$ cat src/rtl/axis_to_avst_if.sv
// rtl/axis_to_avst_if.sv - AXIS ingress and Avalon-ST egress signal bundle for axis_to_avst
interface axis_to_avst_if #(
    parameter int DWIDTH    = 512,
    parameter int ERR_WIDTH = 6
);
    localparam int KEEP_WIDTH = DWIDTH / 8;
    localparam int EMPTY_MSB  = $clog2(KEEP_WIDTH);

    logic                  axis_tvalid;
    logic                  axis_tready;
    logic [DWIDTH-1:0]     axis_tdata;
    logic [KEEP_WIDTH-1:0] axis_tkeep;
    logic                  axis_tlast;
    logic                  axis_tuser;

    logic                  avst_ready;
    logic                  avst_valid;
    logic                  avst_start;
    logic                  avst_end;
    logic [DWIDTH-1:0]     avst_data;
    logic [EMPTY_MSB-1:0]  avst_empty;
    logic [ERR_WIDTH-1:0]  avst_error;

    // master: the packet source / sink environment around the bridge
    modport master (
        output axis_tvalid, axis_tdata, axis_tkeep, axis_tlast, axis_tuser, avst_ready,
        input  axis_tready, avst_valid, avst_start, avst_end, avst_data, avst_empty, avst_error
    );

    // slave: the bridge itself
    modport slave (
        input  axis_tvalid, axis_tdata, axis_tkeep, axis_tlast, axis_tuser, avst_ready,
        output axis_tready, avst_valid, avst_start, avst_end, avst_data, avst_empty, avst_error
    );
endinterface

$ cat src/rtl/axis_to_avst.sv
// rtl/axis_to_avst.sv - AXIS to Avalon-ST bridge with byte swap, SOP/EOP, empty, error and 2-entry skid
// Optional tkeep legality check enabled by AXIS_TO_AVST_KEEP_CHECK_EN (adds keep_err port, avst_error[1]).
module axis_to_avst #(
    parameter int DWIDTH    = 512,
    parameter int ERR_WIDTH = 6
) (
    input  logic clk,
    input  logic rst_n,
    axis_to_avst_if.slave bus
`ifdef AXIS_TO_AVST_KEEP_CHECK_EN
    ,
    output logic keep_err
`endif
);
    localparam int KEEP_WIDTH = DWIDTH / 8;
    localparam int EMPTY_MSB  = $clog2(KEEP_WIDTH);
    localparam int CW         = EMPTY_MSB + 1;
    localparam int BW         = DWIDTH + EMPTY_MSB + 2 + ERR_WIDTH;

    logic [BW-1:0]        main_beat, skid_beat, conv_beat;
    logic                 main_valid, skid_valid, tready_r, in_pkt;
    logic [DWIDTH-1:0]    conv_data;
    logic [CW-1:0]        keep_cnt, empty_full;
    logic [EMPTY_MSB-1:0] conv_empty;
    logic [ERR_WIDTH-1:0] conv_error;
    logic                 accept, out_free, skid_fill, skid_drain;
`ifdef AXIS_TO_AVST_KEEP_CHECK_EN
    logic [KEEP_WIDTH-1:0] keep_plus;
    logic                  keep_bad;
`endif

    assign accept     = bus.axis_tvalid & tready_r;
    assign out_free   = ~main_valid | bus.avst_ready;
    assign skid_fill  = accept & ~out_free;
    assign skid_drain = skid_valid & out_free;

    always_comb begin
        conv_data = '0;
        keep_cnt  = '0;
        for (int i = 0; i < KEEP_WIDTH; i++) begin
            conv_data[8*i +: 8] = bus.axis_tdata[8*(KEEP_WIDTH-1-i) +: 8];
            keep_cnt            = keep_cnt + CW'(bus.axis_tkeep[i]);
        end
        empty_full = CW'(KEEP_WIDTH) - keep_cnt;
        // an all-zero tkeep is illegal; report it as the emptiest legal beat
        if (keep_cnt == '0) begin
            conv_empty = EMPTY_MSB'(KEEP_WIDTH - 1);
        end else begin
            conv_empty = empty_full[EMPTY_MSB-1:0];
        end
        conv_error    = '0;
        conv_error[0] = bus.axis_tuser & bus.axis_tlast;
`ifdef AXIS_TO_AVST_KEEP_CHECK_EN
        keep_plus     = bus.axis_tkeep + KEEP_WIDTH'(1);
        keep_bad      = (bus.axis_tkeep == '0)
                      | ((bus.axis_tkeep & keep_plus) != '0)
                      | (~bus.axis_tlast & ~(&bus.axis_tkeep));
        conv_error[1] = keep_bad;
`endif
        conv_beat = {conv_data, conv_empty, ~in_pkt, bus.axis_tlast, conv_error};
    end

    always_ff @(posedge clk or negedge rst_n) begin
        if (!rst_n) begin
            main_beat  <= '0;
            skid_beat  <= '0;
            main_valid <= 1'b0;
            skid_valid <= 1'b0;
            tready_r   <= 1'b0;
            in_pkt     <= 1'b0;
        end else begin
            if (out_free) begin
                if (skid_valid) begin
                    main_beat  <= skid_beat;
                    main_valid <= 1'b1;
                    skid_valid <= 1'b0;
                end else begin
                    main_valid <= accept;
                    if (accept) begin
                        main_beat <= conv_beat;
                    end
                end
            end else if (accept) begin
                skid_beat  <= conv_beat;
                skid_valid <= 1'b1;
            end
            if (accept) begin
                in_pkt <= ~bus.axis_tlast;
            end
            tready_r <= ~((skid_valid & ~skid_drain) | skid_fill);
        end
    end

`ifdef AXIS_TO_AVST_KEEP_CHECK_EN
    always_ff @(posedge clk or negedge rst_n) begin
        if (!rst_n) begin
            keep_err <= 1'b0;
        end else if (accept & keep_bad) begin
            keep_err <= 1'b1;
        end
    end
`endif

    assign bus.axis_tready = tready_r;
    assign bus.avst_valid  = main_valid;
    assign {bus.avst_data, bus.avst_empty, bus.avst_start, bus.avst_end, bus.avst_error} = main_beat;
endmodule

$ cat src/flat_wrapper.sv
// flat-port wrapper written by rule: the top's interface ports become plain ports
module axis_to_avst_flat 
#(
    parameter int DWIDTH    = 512,
    parameter int ERR_WIDTH = 6
)
  (clk, rst_n, bus_axis_tvalid, bus_axis_tdata, bus_axis_tkeep, bus_axis_tlast, bus_axis_tuser, bus_avst_ready, bus_axis_tready, bus_avst_valid, bus_avst_start, bus_avst_end, bus_avst_data, bus_avst_empty, bus_avst_error);
  axis_to_avst_if #(.DWIDTH(DWIDTH), .ERR_WIDTH(ERR_WIDTH)) bus_i ();
  input  logic clk;
  input  logic rst_n;
  input wire logic [$bits(bus_i.axis_tvalid)-1:0] bus_axis_tvalid;
  input wire logic [$bits(bus_i.axis_tdata)-1:0] bus_axis_tdata;
  input wire logic [$bits(bus_i.axis_tkeep)-1:0] bus_axis_tkeep;
  input wire logic [$bits(bus_i.axis_tlast)-1:0] bus_axis_tlast;
  input wire logic [$bits(bus_i.axis_tuser)-1:0] bus_axis_tuser;
  input wire logic [$bits(bus_i.avst_ready)-1:0] bus_avst_ready;
  output wire logic [$bits(bus_i.axis_tready)-1:0] bus_axis_tready;
  output wire logic [$bits(bus_i.avst_valid)-1:0] bus_avst_valid;
  output wire logic [$bits(bus_i.avst_start)-1:0] bus_avst_start;
  output wire logic [$bits(bus_i.avst_end)-1:0] bus_avst_end;
  output wire logic [$bits(bus_i.avst_data)-1:0] bus_avst_data;
  output wire logic [$bits(bus_i.avst_empty)-1:0] bus_avst_empty;
  output wire logic [$bits(bus_i.avst_error)-1:0] bus_avst_error;
  assign bus_i.axis_tvalid = bus_axis_tvalid;
  assign bus_i.axis_tdata = bus_axis_tdata;
  assign bus_i.axis_tkeep = bus_axis_tkeep;
  assign bus_i.axis_tlast = bus_axis_tlast;
  assign bus_i.axis_tuser = bus_axis_tuser;
  assign bus_i.avst_ready = bus_avst_ready;
  assign bus_axis_tready = bus_i.axis_tready;
  assign bus_avst_valid = bus_i.avst_valid;
  assign bus_avst_start = bus_i.avst_start;
  assign bus_avst_end = bus_i.avst_end;
  assign bus_avst_data = bus_i.avst_data;
  assign bus_avst_empty = bus_i.avst_empty;
  assign bus_avst_error = bus_i.avst_error;
  axis_to_avst #(.DWIDTH(DWIDTH), .ERR_WIDTH(ERR_WIDTH)) u_core (.clk(clk), .rst_n(rst_n), .bus(bus_i));
endmodule
$ cat config.mk
export PLATFORM = asap7
export DESIGN_NAME = axis_to_avst_flat
export DESIGN_NICKNAME = d
export VERILOG_FILES = /design/src/rtl/axis_to_avst_if.sv /design/src/rtl/axis_to_avst.sv /design/src/flat_wrapper.sv
export SDC_FILE = /design/constraint.sdc
export NUM_CORES = 2
export LEC_CHECK = 0
export BUFFER_PORTS_ARGS = -buffer_cell BUFx2_ASAP7_75t_R
export CAP_MARGIN = 30
export CORE_ASPECT_RATIO = 1.5
export CORE_MARGIN = 1
export CORE_UTILIZATION = 55
export CORNER = TC
export DETAILED_ROUTE_END_ITERATION = 8
export HOLD_SLACK_MARGIN = 8.0
export PLACE_DENSITY = 0.8
export SLEW_MARGIN = 40
export SYNTH_ARGS = -nofsm -noshare
export SYNTH_HDL_FRONTEND = slang
export SYNTH_SLANG_ARGS = --single-unit
$ cat constraint.sdc
# times in ps, capacitances in fF
create_clock -name clk -period 1330 [get_ports clk]
set_input_delay 266 -clock clk [delete_from_list [all_inputs] [get_ports clk]]
set_output_delay 266 -clock clk [all_outputs]
set_load 1 [all_outputs]
$ cat asap7_excerpts/config.mk
# Some lines of asap7/config.mk
# A value set with ?= is a default, which the design's own settings replace.
export DONT_USE_CELLS          = *x1p*_ASAP7* *xp*_ASAP7*
export DONT_USE_CELLS          += SDF* ICG*
export PLACE_DENSITY ?= 0.60
export MIN_ROUTING_LAYER       ?= M2
export MIN_CLK_ROUTING_LAYER   ?= M4
export MAX_ROUTING_LAYER       ?= M7
$ cat asap7_excerpts/tech.lef
# Some lines of asap7/lef/asap7_tech_1x_201209.lef
LAYER M1
  TYPE ROUTING ;
  DIRECTION VERTICAL ;
  PITCH 0.036 ;
  WIDTH 0.018 ;
END M1
LAYER M2
  TYPE ROUTING ;
  DIRECTION HORIZONTAL ;
  WIDTH 0.018 ;
  PITCH 0.045 0.036 ;
END M2
LAYER M3
  TYPE ROUTING ;
  DIRECTION VERTICAL ;
  PITCH 0.036 ;
  WIDTH 0.018 ;
END M3
LAYER M4
  TYPE ROUTING ;
  DIRECTION HORIZONTAL ;
  PITCH 0.048 ;
  WIDTH 0.024 ;
END M4
LAYER M5
  TYPE ROUTING ;
  DIRECTION VERTICAL ;
  PITCH 0.048 ;
  WIDTH 0.024 ;
END M5
LAYER M6
  TYPE ROUTING ;
  DIRECTION HORIZONTAL ;
  PITCH 0.064 ;
  WIDTH 0.032 ;
END M6
LAYER M7
  TYPE ROUTING ;
  DIRECTION VERTICAL ;
  PITCH 0.064 ;
  WIDTH 0.032 ;
  TYPE ROUTING ;
  DIRECTION VERTICAL ;
END M7
# Some lines of asap7/lef/asap7sc7p5t_28_R_1x_220121a.lef
SITE asap7sc7p5t
  CLASS CORE ;
  SIZE 0.054 BY 0.270 ;
END asap7sc7p5t
$ cat asap7_excerpts/setRC.tcl
# Some lines of asap7/setRC.tcl
# Resistance in kohm and capacitance in fF, per um of wire. Final timing uses extracted values instead.
set_layer_rc -layer M2 -resistance 4.62311E-02 -capacitance 1.84542E-01
set_layer_rc -layer M3 -resistance 3.63251E-02 -capacitance 1.53955E-01
set_layer_rc -layer M4 -resistance 2.03083E-02 -capacitance 1.89434E-01
set_layer_rc -layer M5 -resistance 1.93005E-02 -capacitance 1.71593E-01
set_layer_rc -layer M6 -resistance 1.18619E-02 -capacitance 1.76146E-01
set_layer_rc -layer M7 -resistance 1.25311E-02 -capacitance 1.47030E-01
set_wire_rc -signal -resistance 3.23151E-02 -capacitance 1.73323E-01
set_wire_rc -clock -resistance 5.13971E-02 -capacitance 1.44549E-01
$ cat asap7_excerpts/cells.lib
/* Excerpt of the cell library that the flow read, with its values unchanged. Cells: for some kinds
   of gate, the type with the most instances after synthesis. It also covers part of the worst setup
   path after layout. Delay tables are given for some arcs of that path. Of an arc's conditions,
   only those that set its delay on the path are kept. All files have the units and conditions of
   the first. Everything else is left out. */
/* asap7/lib/NLDM/asap7sc7p5t_AO_RVT_TT_nldm_211120.lib.gz */
library (asap7sc7p5t_AO_RVT_TT_nldm_211120) {
  delay_model : table_lookup;
  capacitive_load_unit (1,ff);
  leakage_power_unit : "1pW";
  time_unit : "1ps";
  voltage_unit : "1V";
  nom_temperature : 25;
  nom_voltage : 0.7;
  operating_conditions (PVT_0P7V_25C) {
    process : 1;
    temperature : 25;
    voltage : 0.7;
  }
  cell (AO21x1_ASAP7_75t_R) {
    area : 0.08748;
    leakage_power () {
      value : 121.333;
    }
    pin (Y) {
      direction : output;
      function : "(A1 * A2) + (B)";
    }
    pin (A1) {
      direction : input;
      capacitance : 0.556025;
      rise_capacitance : 0.556025;
      fall_capacitance : 0.547479;
    }
    pin (A2) {
      direction : input;
      capacitance : 0.57002;
      rise_capacitance : 0.57002;
      fall_capacitance : 0.56961;
    }
    pin (B) {
      direction : input;
      capacitance : 0.570737;
      rise_capacitance : 0.56451;
      fall_capacitance : 0.570737;
    }
  }
}
/* asap7/lib/NLDM/asap7sc7p5t_INVBUF_RVT_TT_nldm_220122.lib.gz */
library (asap7sc7p5t_INVBUF_RVT_TT_nldm_211120) {
  lu_table_template (delay_template_7x7_x1) {
    variable_1 : input_net_transition;
    variable_2 : total_output_net_capacitance;
  }
  cell (INVx1_ASAP7_75t_R) {
    area : 0.04374;
    leakage_power () {
      value : 51.1588;
    }
    pin (Y) {
      direction : output;
      function : "!A";
      timing () {
        related_pin : "A";
        timing_sense : negative_unate;
        timing_type : combinational;
        cell_fall (delay_template_7x7_x1) {
          index_1 ("5, 10, 20, 40, 80, 160, 320");
          index_2 ("0.72, 1.44, 2.88, 5.76, 11.52, 23.04, 46.08");
          values ( \
            "6.00518, 8.39622, 13.0781, 22.4237, 41.1426, 78.379, 153.031", \
            "7.71302, 10.1596, 14.8368, 24.1492, 42.761, 80.0613, 154.617", \
            "10.1061, 13.3743, 18.4017, 27.697, 46.399, 83.5346, 158.105", \
            "13.269, 17.8226, 24.5832, 35.049, 53.655, 90.7296, 165.181", \
            "17.3575, 23.7179, 33.1966, 47.1425, 68.0362, 105.158, 179.514", \
            "22.5185, 31.2389, 44.3655, 63.7283, 92.1292, 134.491, 208.906", \
            "28.6074, 40.4989, 58.5851, 85.3283, 124.678, 182.428, 267.697" \
          );
        }
      }
    }
    pin (A) {
      direction : input;
      capacitance : 0.619928;
      rise_capacitance : 0.619928;
      fall_capacitance : 0.619647;
    }
  }
}
/* asap7/lib/NLDM/asap7sc7p5t_SEQ_RVT_TT_nldm_220123.lib */
library (asap7sc7p5t_SEQ_RVT_TT_nldm_220123) {
  cell (DFFASRHQNx1_ASAP7_75t_R) {
    area : 0.37908;
    leakage_power () {
      value : 288.555;
    }
    pin (QN) {
      direction : output;
      function : "IQN";
    }
    pin (CLK) {
      direction : input;
      capacitance : 0.462899;
      rise_capacitance : 0.462899;
      fall_capacitance : 0.461096;
    }
    pin (D) {
      direction : input;
      capacitance : 0.561679;
      rise_capacitance : 0.561679;
      fall_capacitance : 0.558755;
    }
    pin (RESETN) {
      direction : input;
      capacitance : 0.73979;
      rise_capacitance : 0.73979;
      fall_capacitance : 0.737324;
    }
    pin (SETN) {
      direction : input;
      capacitance : 1.07945;
      rise_capacitance : 1.07724;
      fall_capacitance : 1.07945;
    }
    ff (IQN,IQNN) {
      clear : "!SETN";
      clocked_on : "CLK";
      next_state : "!D";
      preset : "!RESETN";
    }
  }
}
/* asap7/lib/NLDM/asap7sc7p5t_SIMPLE_RVT_TT_nldm_211120.lib.gz */
library (asap7sc7p5t_SIMPLE_RVT_TT_nldm_211120) {
  lu_table_template (delay_template_7x7_x1) {
    variable_1 : input_net_transition;
    variable_2 : total_output_net_capacitance;
  }
  cell (FAx1_ASAP7_75t_R) {
    area : 0.20412;
    pin (CON) {
      direction : output;
      function : "(!A * !B) + (!A * !CI) + (!B * !CI)";
    }
    pin (SN) {
      direction : output;
      function : "(A * B * !CI) + (A * !B * CI) + (!A * B * CI) + (!A * !B * !CI)";
      timing () {
        related_pin : "A";
        timing_sense : positive_unate;
        timing_type : combinational;
        when : "(B * !CI)";
        cell_fall (delay_template_7x7_x1) {
          index_1 ("5, 10, 20, 40, 80, 160, 320");
          index_2 ("0.72, 1.44, 2.88, 5.76, 11.52, 23.04, 46.08");
          values ( \
            "37.6963, 51.3093, 78.3153, 132.082, 239.667, 454.562, 884.123", \
            "39.3548, 52.9734, 79.995, 133.815, 240.946, 456.238, 885.907", \
            "42.1307, 55.8425, 82.9065, 136.755, 244.419, 459.025, 888.839", \
            "47.0917, 61.0362, 88.2461, 142.136, 249.527, 464.648, 894.369", \
            "55.6047, 70.3093, 98.3887, 152.604, 260.306, 474.938, 904.878", \
            "67.7653, 84.6533, 115.676, 172.79, 281.678, 496.243, 925.904", \
            "84.3929, 104.556, 141.272, 205.153, 319.879, 538.53, 966.149" \
          );
        }
      }
    }
    pin (A) {
      direction : input;
      capacitance : 1.82696;
      rise_capacitance : 1.82329;
      fall_capacitance : 1.82696;
    }
    pin (B) {
      direction : input;
      capacitance : 1.99671;
      rise_capacitance : 1.99586;
      fall_capacitance : 1.99671;
    }
    pin (CI) {
      direction : input;
      capacitance : 1.49446;
      rise_capacitance : 1.4923;
      fall_capacitance : 1.49446;
    }
  }
  cell (NAND2x1_ASAP7_75t_R) {
    area : 0.08748;
    leakage_power () {
      value : 91.2355;
    }
    pin (Y) {
      direction : output;
      function : "(!A) + (!B)";
    }
    pin (A) {
      direction : input;
      capacitance : 0.990183;
      rise_capacitance : 0.990183;
      fall_capacitance : 0.953971;
    }
    pin (B) {
      direction : input;
      capacitance : 0.990331;
      rise_capacitance : 0.988843;
      fall_capacitance : 0.990331;
    }
  }
  cell (NOR2x1_ASAP7_75t_R) {
    area : 0.08748;
    leakage_power () {
      value : 82.0628;
    }
    pin (Y) {
      direction : output;
      function : "(!A * !B)";
    }
    pin (A) {
      direction : input;
      capacitance : 1.00136;
      rise_capacitance : 0.963743;
      fall_capacitance : 1.00136;
    }
    pin (B) {
      direction : input;
      capacitance : 1.01718;
      rise_capacitance : 1.01718;
      fall_capacitance : 1.01471;
    }
  }
  cell (OR3x1_ASAP7_75t_R) {
    area : 0.08748;
    pin (Y) {
      direction : output;
      function : "(A) + (B) + (C)";
      timing () {
        related_pin : "B";
        timing_sense : positive_unate;
        timing_type : combinational;
        cell_rise (delay_template_7x7_x1) {
          index_1 ("5, 10, 20, 40, 80, 160, 320");
          index_2 ("0.72, 1.44, 2.88, 5.76, 11.52, 23.04, 46.08");
          values ( \
            "13.835, 16.9088, 22.7416, 34.1775, 56.9089, 102.297, 192.989", \
            "15.564, 18.6326, 24.4727, 35.9151, 58.6513, 104.04, 194.734", \
            "18.5964, 21.6863, 27.5411, 39.0138, 61.7936, 107.149, 197.887", \
            "22.7478, 25.8686, 31.7771, 43.2836, 66.0511, 111.463, 202.177", \
            "28.2969, 31.4438, 37.3344, 48.8049, 71.7245, 117.19, 207.858", \
            "35.3496, 38.7073, 44.6286, 56.1119, 78.9543, 124.601, 215.412", \
            "43.5154, 47.1063, 53.3978, 64.7669, 87.5583, 133.073, 224.447" \
          );
        }
      }
    }
    pin (A) {
      direction : input;
      capacitance : 0.591509;
      rise_capacitance : 0.591509;
      fall_capacitance : 0.589412;
    }
    pin (B) {
      direction : input;
      capacitance : 0.553062;
      rise_capacitance : 0.541743;
      fall_capacitance : 0.553062;
    }
    pin (C) {
      direction : input;
      capacitance : 0.553348;
      rise_capacitance : 0.540973;
      fall_capacitance : 0.553348;
    }
  }
}
## Cells and area after synthesis, for the excerpt's cell types

Instances and area:

| cell | count | area (um2) |
|---|---|---|
| DFFASRHQNx1 | 1046 | 396.518 |
| INVx1 | 637 | 27.862 |
| NAND2x1 | 522 | 45.665 |
| AO21x1 | 521 | 45.577 |
| NOR2x1 | 518 | 45.315 |
| FAx1 | 53 | 10.818 |
| OR3x1 | 11 | 0.962 |
| other types (24) | 1463 | 155.612 |
| all cells | 4771 | 728.329 |

## Worst setup path after layout, arc by arc

Extracted parasitics: loads include the wires, and delays are computed at the effective capacitance, not at the whole load.

- Path kind: in2reg
- Input arrival: 266.0 ps

Arcs:

| cell | arc | edges | wire delay to the input (ps) | slew at the input (ps) | output load (fF) | cell delay (ps) | arrival at the output (ps) |
|---|---|---|---|---|---|---|---|
| BUFx2 | A -> Y | fall -> fall | 0.0 | 0.1 | 1.84 | 17.6 | 283.7 |
| FAx1 | A -> SN | fall -> fall | 0.0 | 11.0 | 3.42 | 86.9 | 370.6 |
| FAx1 | CI -> SN | fall -> fall | 1.6 | 104.8 | 2.43 | 97.7 | 469.9 |
| FAx1 | B -> SN | fall -> fall | 0.4 | 79.0 | 1.62 | 76.4 | 546.7 |
| FAx1 | CI -> CON | fall -> rise | 0.2 | 54.5 | 2.08 | 45.0 | 591.8 |
| FAx1 | CON -> SN | rise -> fall | 0.0 | 61.7 | 0.74 | 21.4 | 613.2 |
| INVx1 | A -> Y | fall -> rise | 0.1 | 34.3 | 2.30 | 23.2 | 636.5 |
| FAx1 | B -> CON | rise -> fall | 0.3 | 28.8 | 1.53 | 28.1 | 664.9 |
| FAx1 | CON -> SN | fall -> rise | 0.0 | 33.8 | 0.66 | 19.7 | 684.5 |
| INVx1 | A -> Y | rise -> fall | 0.0 | 34.1 | 1.77 | 17.9 | 702.4 |
| FAx1 | CI -> CON | fall -> rise | 0.2 | 20.4 | 1.68 | 31.0 | 733.6 |
| FAx1 | CON -> SN | rise -> fall | 0.0 | 48.6 | 0.82 | 20.2 | 753.8 |
| (+6 left out) | -- | -- | -- | -- | -- | -- | -- |
| INVx1 | A -> Y | fall -> rise | 0.1 | 28.5 | 1.60 | 18.3 | 904.2 |
| FAx1 | CI -> CON | rise -> fall | 0.1 | 21.4 | 1.90 | 26.3 | 930.7 |
| INVx3 | A -> Y | fall -> rise | 0.1 | 36.8 | 3.38 | 17.2 | 948.1 |
| FAx1 | A -> CON | rise -> fall | 0.5 | 20.1 | 2.25 | 27.6 | 976.2 |
| XNOR2x1 | B -> Y | fall -> fall | 0.1 | 55.4 | 1.54 | 34.4 | 1010.6 |
| XNOR2x1 | B -> Y | fall -> fall | 0.1 | 29.7 | 1.90 | 29.4 | 1040.1 |
| OR3x1 | C -> Y | fall -> fall | 0.1 | 25.7 | 4.06 | 45.8 | 1086.0 |
| INVx1 | A -> Y | fall -> rise | 0.2 | 37.3 | 1.03 | 17.2 | 1103.5 |
| OA211x2 | B -> Y | rise -> rise | 0.1 | 19.1 | 0.77 | 28.4 | 1131.9 |
| AND4x2 | A -> Y | rise -> rise | 0.1 | 11.4 | 5.04 | 44.3 | 1176.3 |
| OR3x1 | B -> Y | rise -> rise | 0.6 | 33.9 | 0.44 | 20.3 | 1197.2 |
| OA211x2 | B -> Y | rise -> rise | 0.0 | 10.2 | 0.79 | 26.3 | 1223.6 |

- Arrival: 1223.6 ps
- Data required time: 1399.6 ps
- Path slack: 176.0 ps

==> impl_metrics.tcl <==
set metrics [dict create \
    reg2reg_setup_slack_ps 784 \
    seq_area_frac_synth 0.544 \
    grt_first_pass_wirelength_um 26900 \
    max_slew_margin 0.310 \
    core_area_sq_mm 0.00131 \
    post-route-min-period_ps 1154 \
    yosysUniqueCellTypes 31 \
    timing.reg2reg.worst_path_depth 10 \
    number_of_global_route_vias_before_repair 46500 \
    max_freq_mhz 867 \
    critical_path_class "primary input to flip-flop" \
    timing.max_cap.violations 0 \
    r2r_start "u_core.skid_valid" \
    cp_data_arrival_time_ps 1224 \
    grt_overflow_total 0 \
    route.detailed.vias_per_inst 7.34 \
    clock_skew_ps 9.08 \
    grt_max_degree 157 \
    critPathCaptureType "flip-flop" \
    synthesis.area_per_instance_sq_um 0.153 \
    hold_buffers 0 \
    die_y_um 46.6 \
    setup_viol 0 \
    floorplan.die.width_um 31.7 \
    maxSlewViolCount 0 \
    cts_tree "built" \
    routed-via-count 52800 \
    critical_path_peak_fanout 6 \
    gp_congestion 0.593 \
    finalInstanceArea_sq_um 901 \
    cts_buffers 51 \
    port_buffers 1104 \
    std_cell_rows 164 \
    floorplan.die_area_sq_mm 0.00148 \
    total_number_of_nets_in_the_final_design 7382 \
    clock_tree.htree_level_count 2 \
    synth.ff_latch_count 1046 \
    detailed_place_hpwl_um 13000 \
    routed_wire_length_per_instance_um 2.52 \
    setup-tns-final_ps 0 \
    finalWorstSetupSlack_ps 176 \
    ys_warn_count 1 \
    cpMaxStageDelayCell "FAx1" \
    setup.worst_path.start_class "primary input" \
    post-place-ws_ps 72.5 \
    critical_path_required_ps 1400 \
    finalHoldViolations 0 \
    post_cts.repair.setup_buffers 0 \
    antenna_violating_nets_post_route 0 \
    fillerInstances 6288 \
    dpl_cell_area_sq_um 853 \
    clkTransAtPathRegs_ps 18 \
    p_per_area_mw_per_mm2 4410 \
    num_io_pins 1110 \
    grt_overall_usage 0.142 \
    postCtsResizedCells 0 \
    period_share 0.868 \
    flow.area_growth_from_synthesis_pct 23.8 \
    timing_worst_slew_pin_value_ps 221 \
    postRouteWirelength_um 18100 \
    syn_inst 4771 \
    worstSetupStartpoint "bus_axis_tkeep[36]" \
    total_clock_sinks 1046 \
    cp-endpoint "u_core.main_beat[8]" \
    antennaDiodeCount 0 \
    clkLatencyLatePin_ps 96 \
    grt_setup_unrepaired "no" \
    run_status "finished, final reports clean" \
    leakage_power_of_the_design_nw 589 \
    drt_drc_violations_left 0 \
    critical_path.max_stage_delay_ps 98 \
    worst_hold_margin_ps 57.0 \
    drive_gt1_frac 0.278 \
    start_util 0.555 \
    drtPass1Iterations 7 \
    r2r-end "u_core.main_beat[123]" \
    timing.hold.worst.class "flip-flop to flip-flop" \
    power.ir.vdd_worst_mv 8.63 \
    cts_root_buffer "BUFx16f" \
    synthesis.area_sq_um 728 \
    initialDrtViolationCount 1599 \
    cts-root-to-sink-buffers 3 \
    cpMostUsedCell "FAx1" \
]
-- worst max-delay path, delay by kind of cell --
kind,cells,cell delay (ps)
buf+inv,8,149
compound gates,2,55
xor+xnor,2,64
simple gates,3,110
fa+ha+maj,10,575
-- area by class of cell --
type | count | area, sq um | area share
sequential | 1046 | 397 | 0.440
multi-input combinational | 2730 | 278 | 0.308
timing repair buffer | 1227 | 113 | 0.125
tie | 1051 | 46.0 | 0.0510
inverter | 640 | 28.1 | 0.0311
clock buffer | 84 | 27.0 | 0.0300
tap | 411 | 12.0 | 0.0133
clock inverter | 10 | 1.18 | 0.00131
-- kinds of logic after synthesis --
logic type	after synthesis	synth area share
AO/OA/AOI/OAI	1572	0.231
XOR/XNOR	20	0.00450
adder cells (fa/ha/maj)	58	0.0158
buffers and inverters	993	0.0739
flip-flops	1046	0.544
other	2	0.000120
AND/OR/NAND/NOR	1080	0.130
-- sequential cells by signal, summed over array words and instances (netlist names) --
name	cells
u_core.bus.axis_tready	1
u_core.bus.avst_valid	1
u_core.main_beat	521
u_core.skid_valid	1
u_core.skid_beat	521
u_core.in_pkt	1
-- Yosys cell counts --
master	instances	area share
AO21x1	521	0.063
AND3x2	1	0.00014
AOI221x1	4	0.0011
OR2x2	2	0.00024
INVx3	1	0.00010
DFFASRHQNx1	1046	0.54
AND3x1	12	0.0014
AND2x2	10	0.0012
NOR3x1	1	0.00022
TIELOx1	1	0.000060
OR3x1	11	0.0013
OA21x2	8	0.0011
OA211x2	517	0.083
FAx1	53	0.015
TIEHIx1	1	0.000060
MAJx2	5	0.00090
OR3x2	1	0.00014
INVx2	2	0.00016
AND4x1	1	0.00014
XOR2x2	6	0.0013
AO211x2	1	0.00032
AND4x2	1	0.00016
INVx1	637	0.038
XNOR2x1	5	0.0012
OAI21x1	3	0.00048
BUFx2	350	0.035
XNOR2x2	9	0.0020
AOI21x1	518	0.083
BUFx3	3	0.00036
NAND2x1	522	0.063
NOR2x1	518	0.062
-- per-stage QoR --
stage | std cells | utilization | total power, mW
detailed placement | 7048 | 0.649 | 3.19
finish | 7199 | 0.687 | 3.98
global placement | 7031 | 0.645 | 3.14
floorplan | 5820 | - | 2.82
global route | 7199 | 0.687 | 4.11
CTS | 7142 | 0.671 | 3.95
-- metal layers --
metal  vias up  GRT usage  part of all wire  routed length (um)
M1       18300          -                 -                   -
M2       29300      0.322              0.30                5360
M3        4630      0.260              0.45                8170
M4         602     0.0855              0.20                3630
M5           4     0.0460             0.054                 979
M6           0          0           0.00022                   4
M7           -          0                 0                   0
-- where the power goes --
| group | switching [mW] | internal (mW) | leakage [nW] | total [mW] |
|---|---|---|---|---|
| sequential | 0.203 | 1.21 | 188 | 1.42 |
| clock | 0.322 | 0.452 | 44.0 | 0.774 |
| combinational | 0.920 | 0.867 | 357 | 1.79 |
-- layout by cell type, fill, tap and decap left out, types with 6 or more instances in the layout --
master	n
AND2x2	10
AND3x1	11
AO21x1	520
AOI21x1	518
BUFx10	18
BUFx16f	39
BUFx2	1115
BUFx24	78
BUFx3	22
BUFx6f	17
BUFx8	12
DFFASRHQNx1	1046
FAx1	53
INVx1	637
NAND2x1	522
NOR2x1	518
OA211x2	517
OA21x2	8
OR3x1	11
TIEHIx1	1046
XNOR2x2	9
XOR2x2	6
-- how the worst min path moves through the flow --
stage,from,end,cells after the start
after floorplan,u_core.main_beat[100],u_core.main_beat[100],1
after global placement,u_core.main_beat[173],u_core.main_beat[173],1
after detailed placement,u_core.main_beat[286],u_core.main_beat[286],1
after CTS,u_core.main_beat[348],u_core.main_beat[348],1
after global routing,u_core.main_beat[147],u_core.main_beat[147],1
final,u_core.main_beat[415],u_core.main_beat[415],1
No activity file was read; power rests on OpenSTA's default activity.
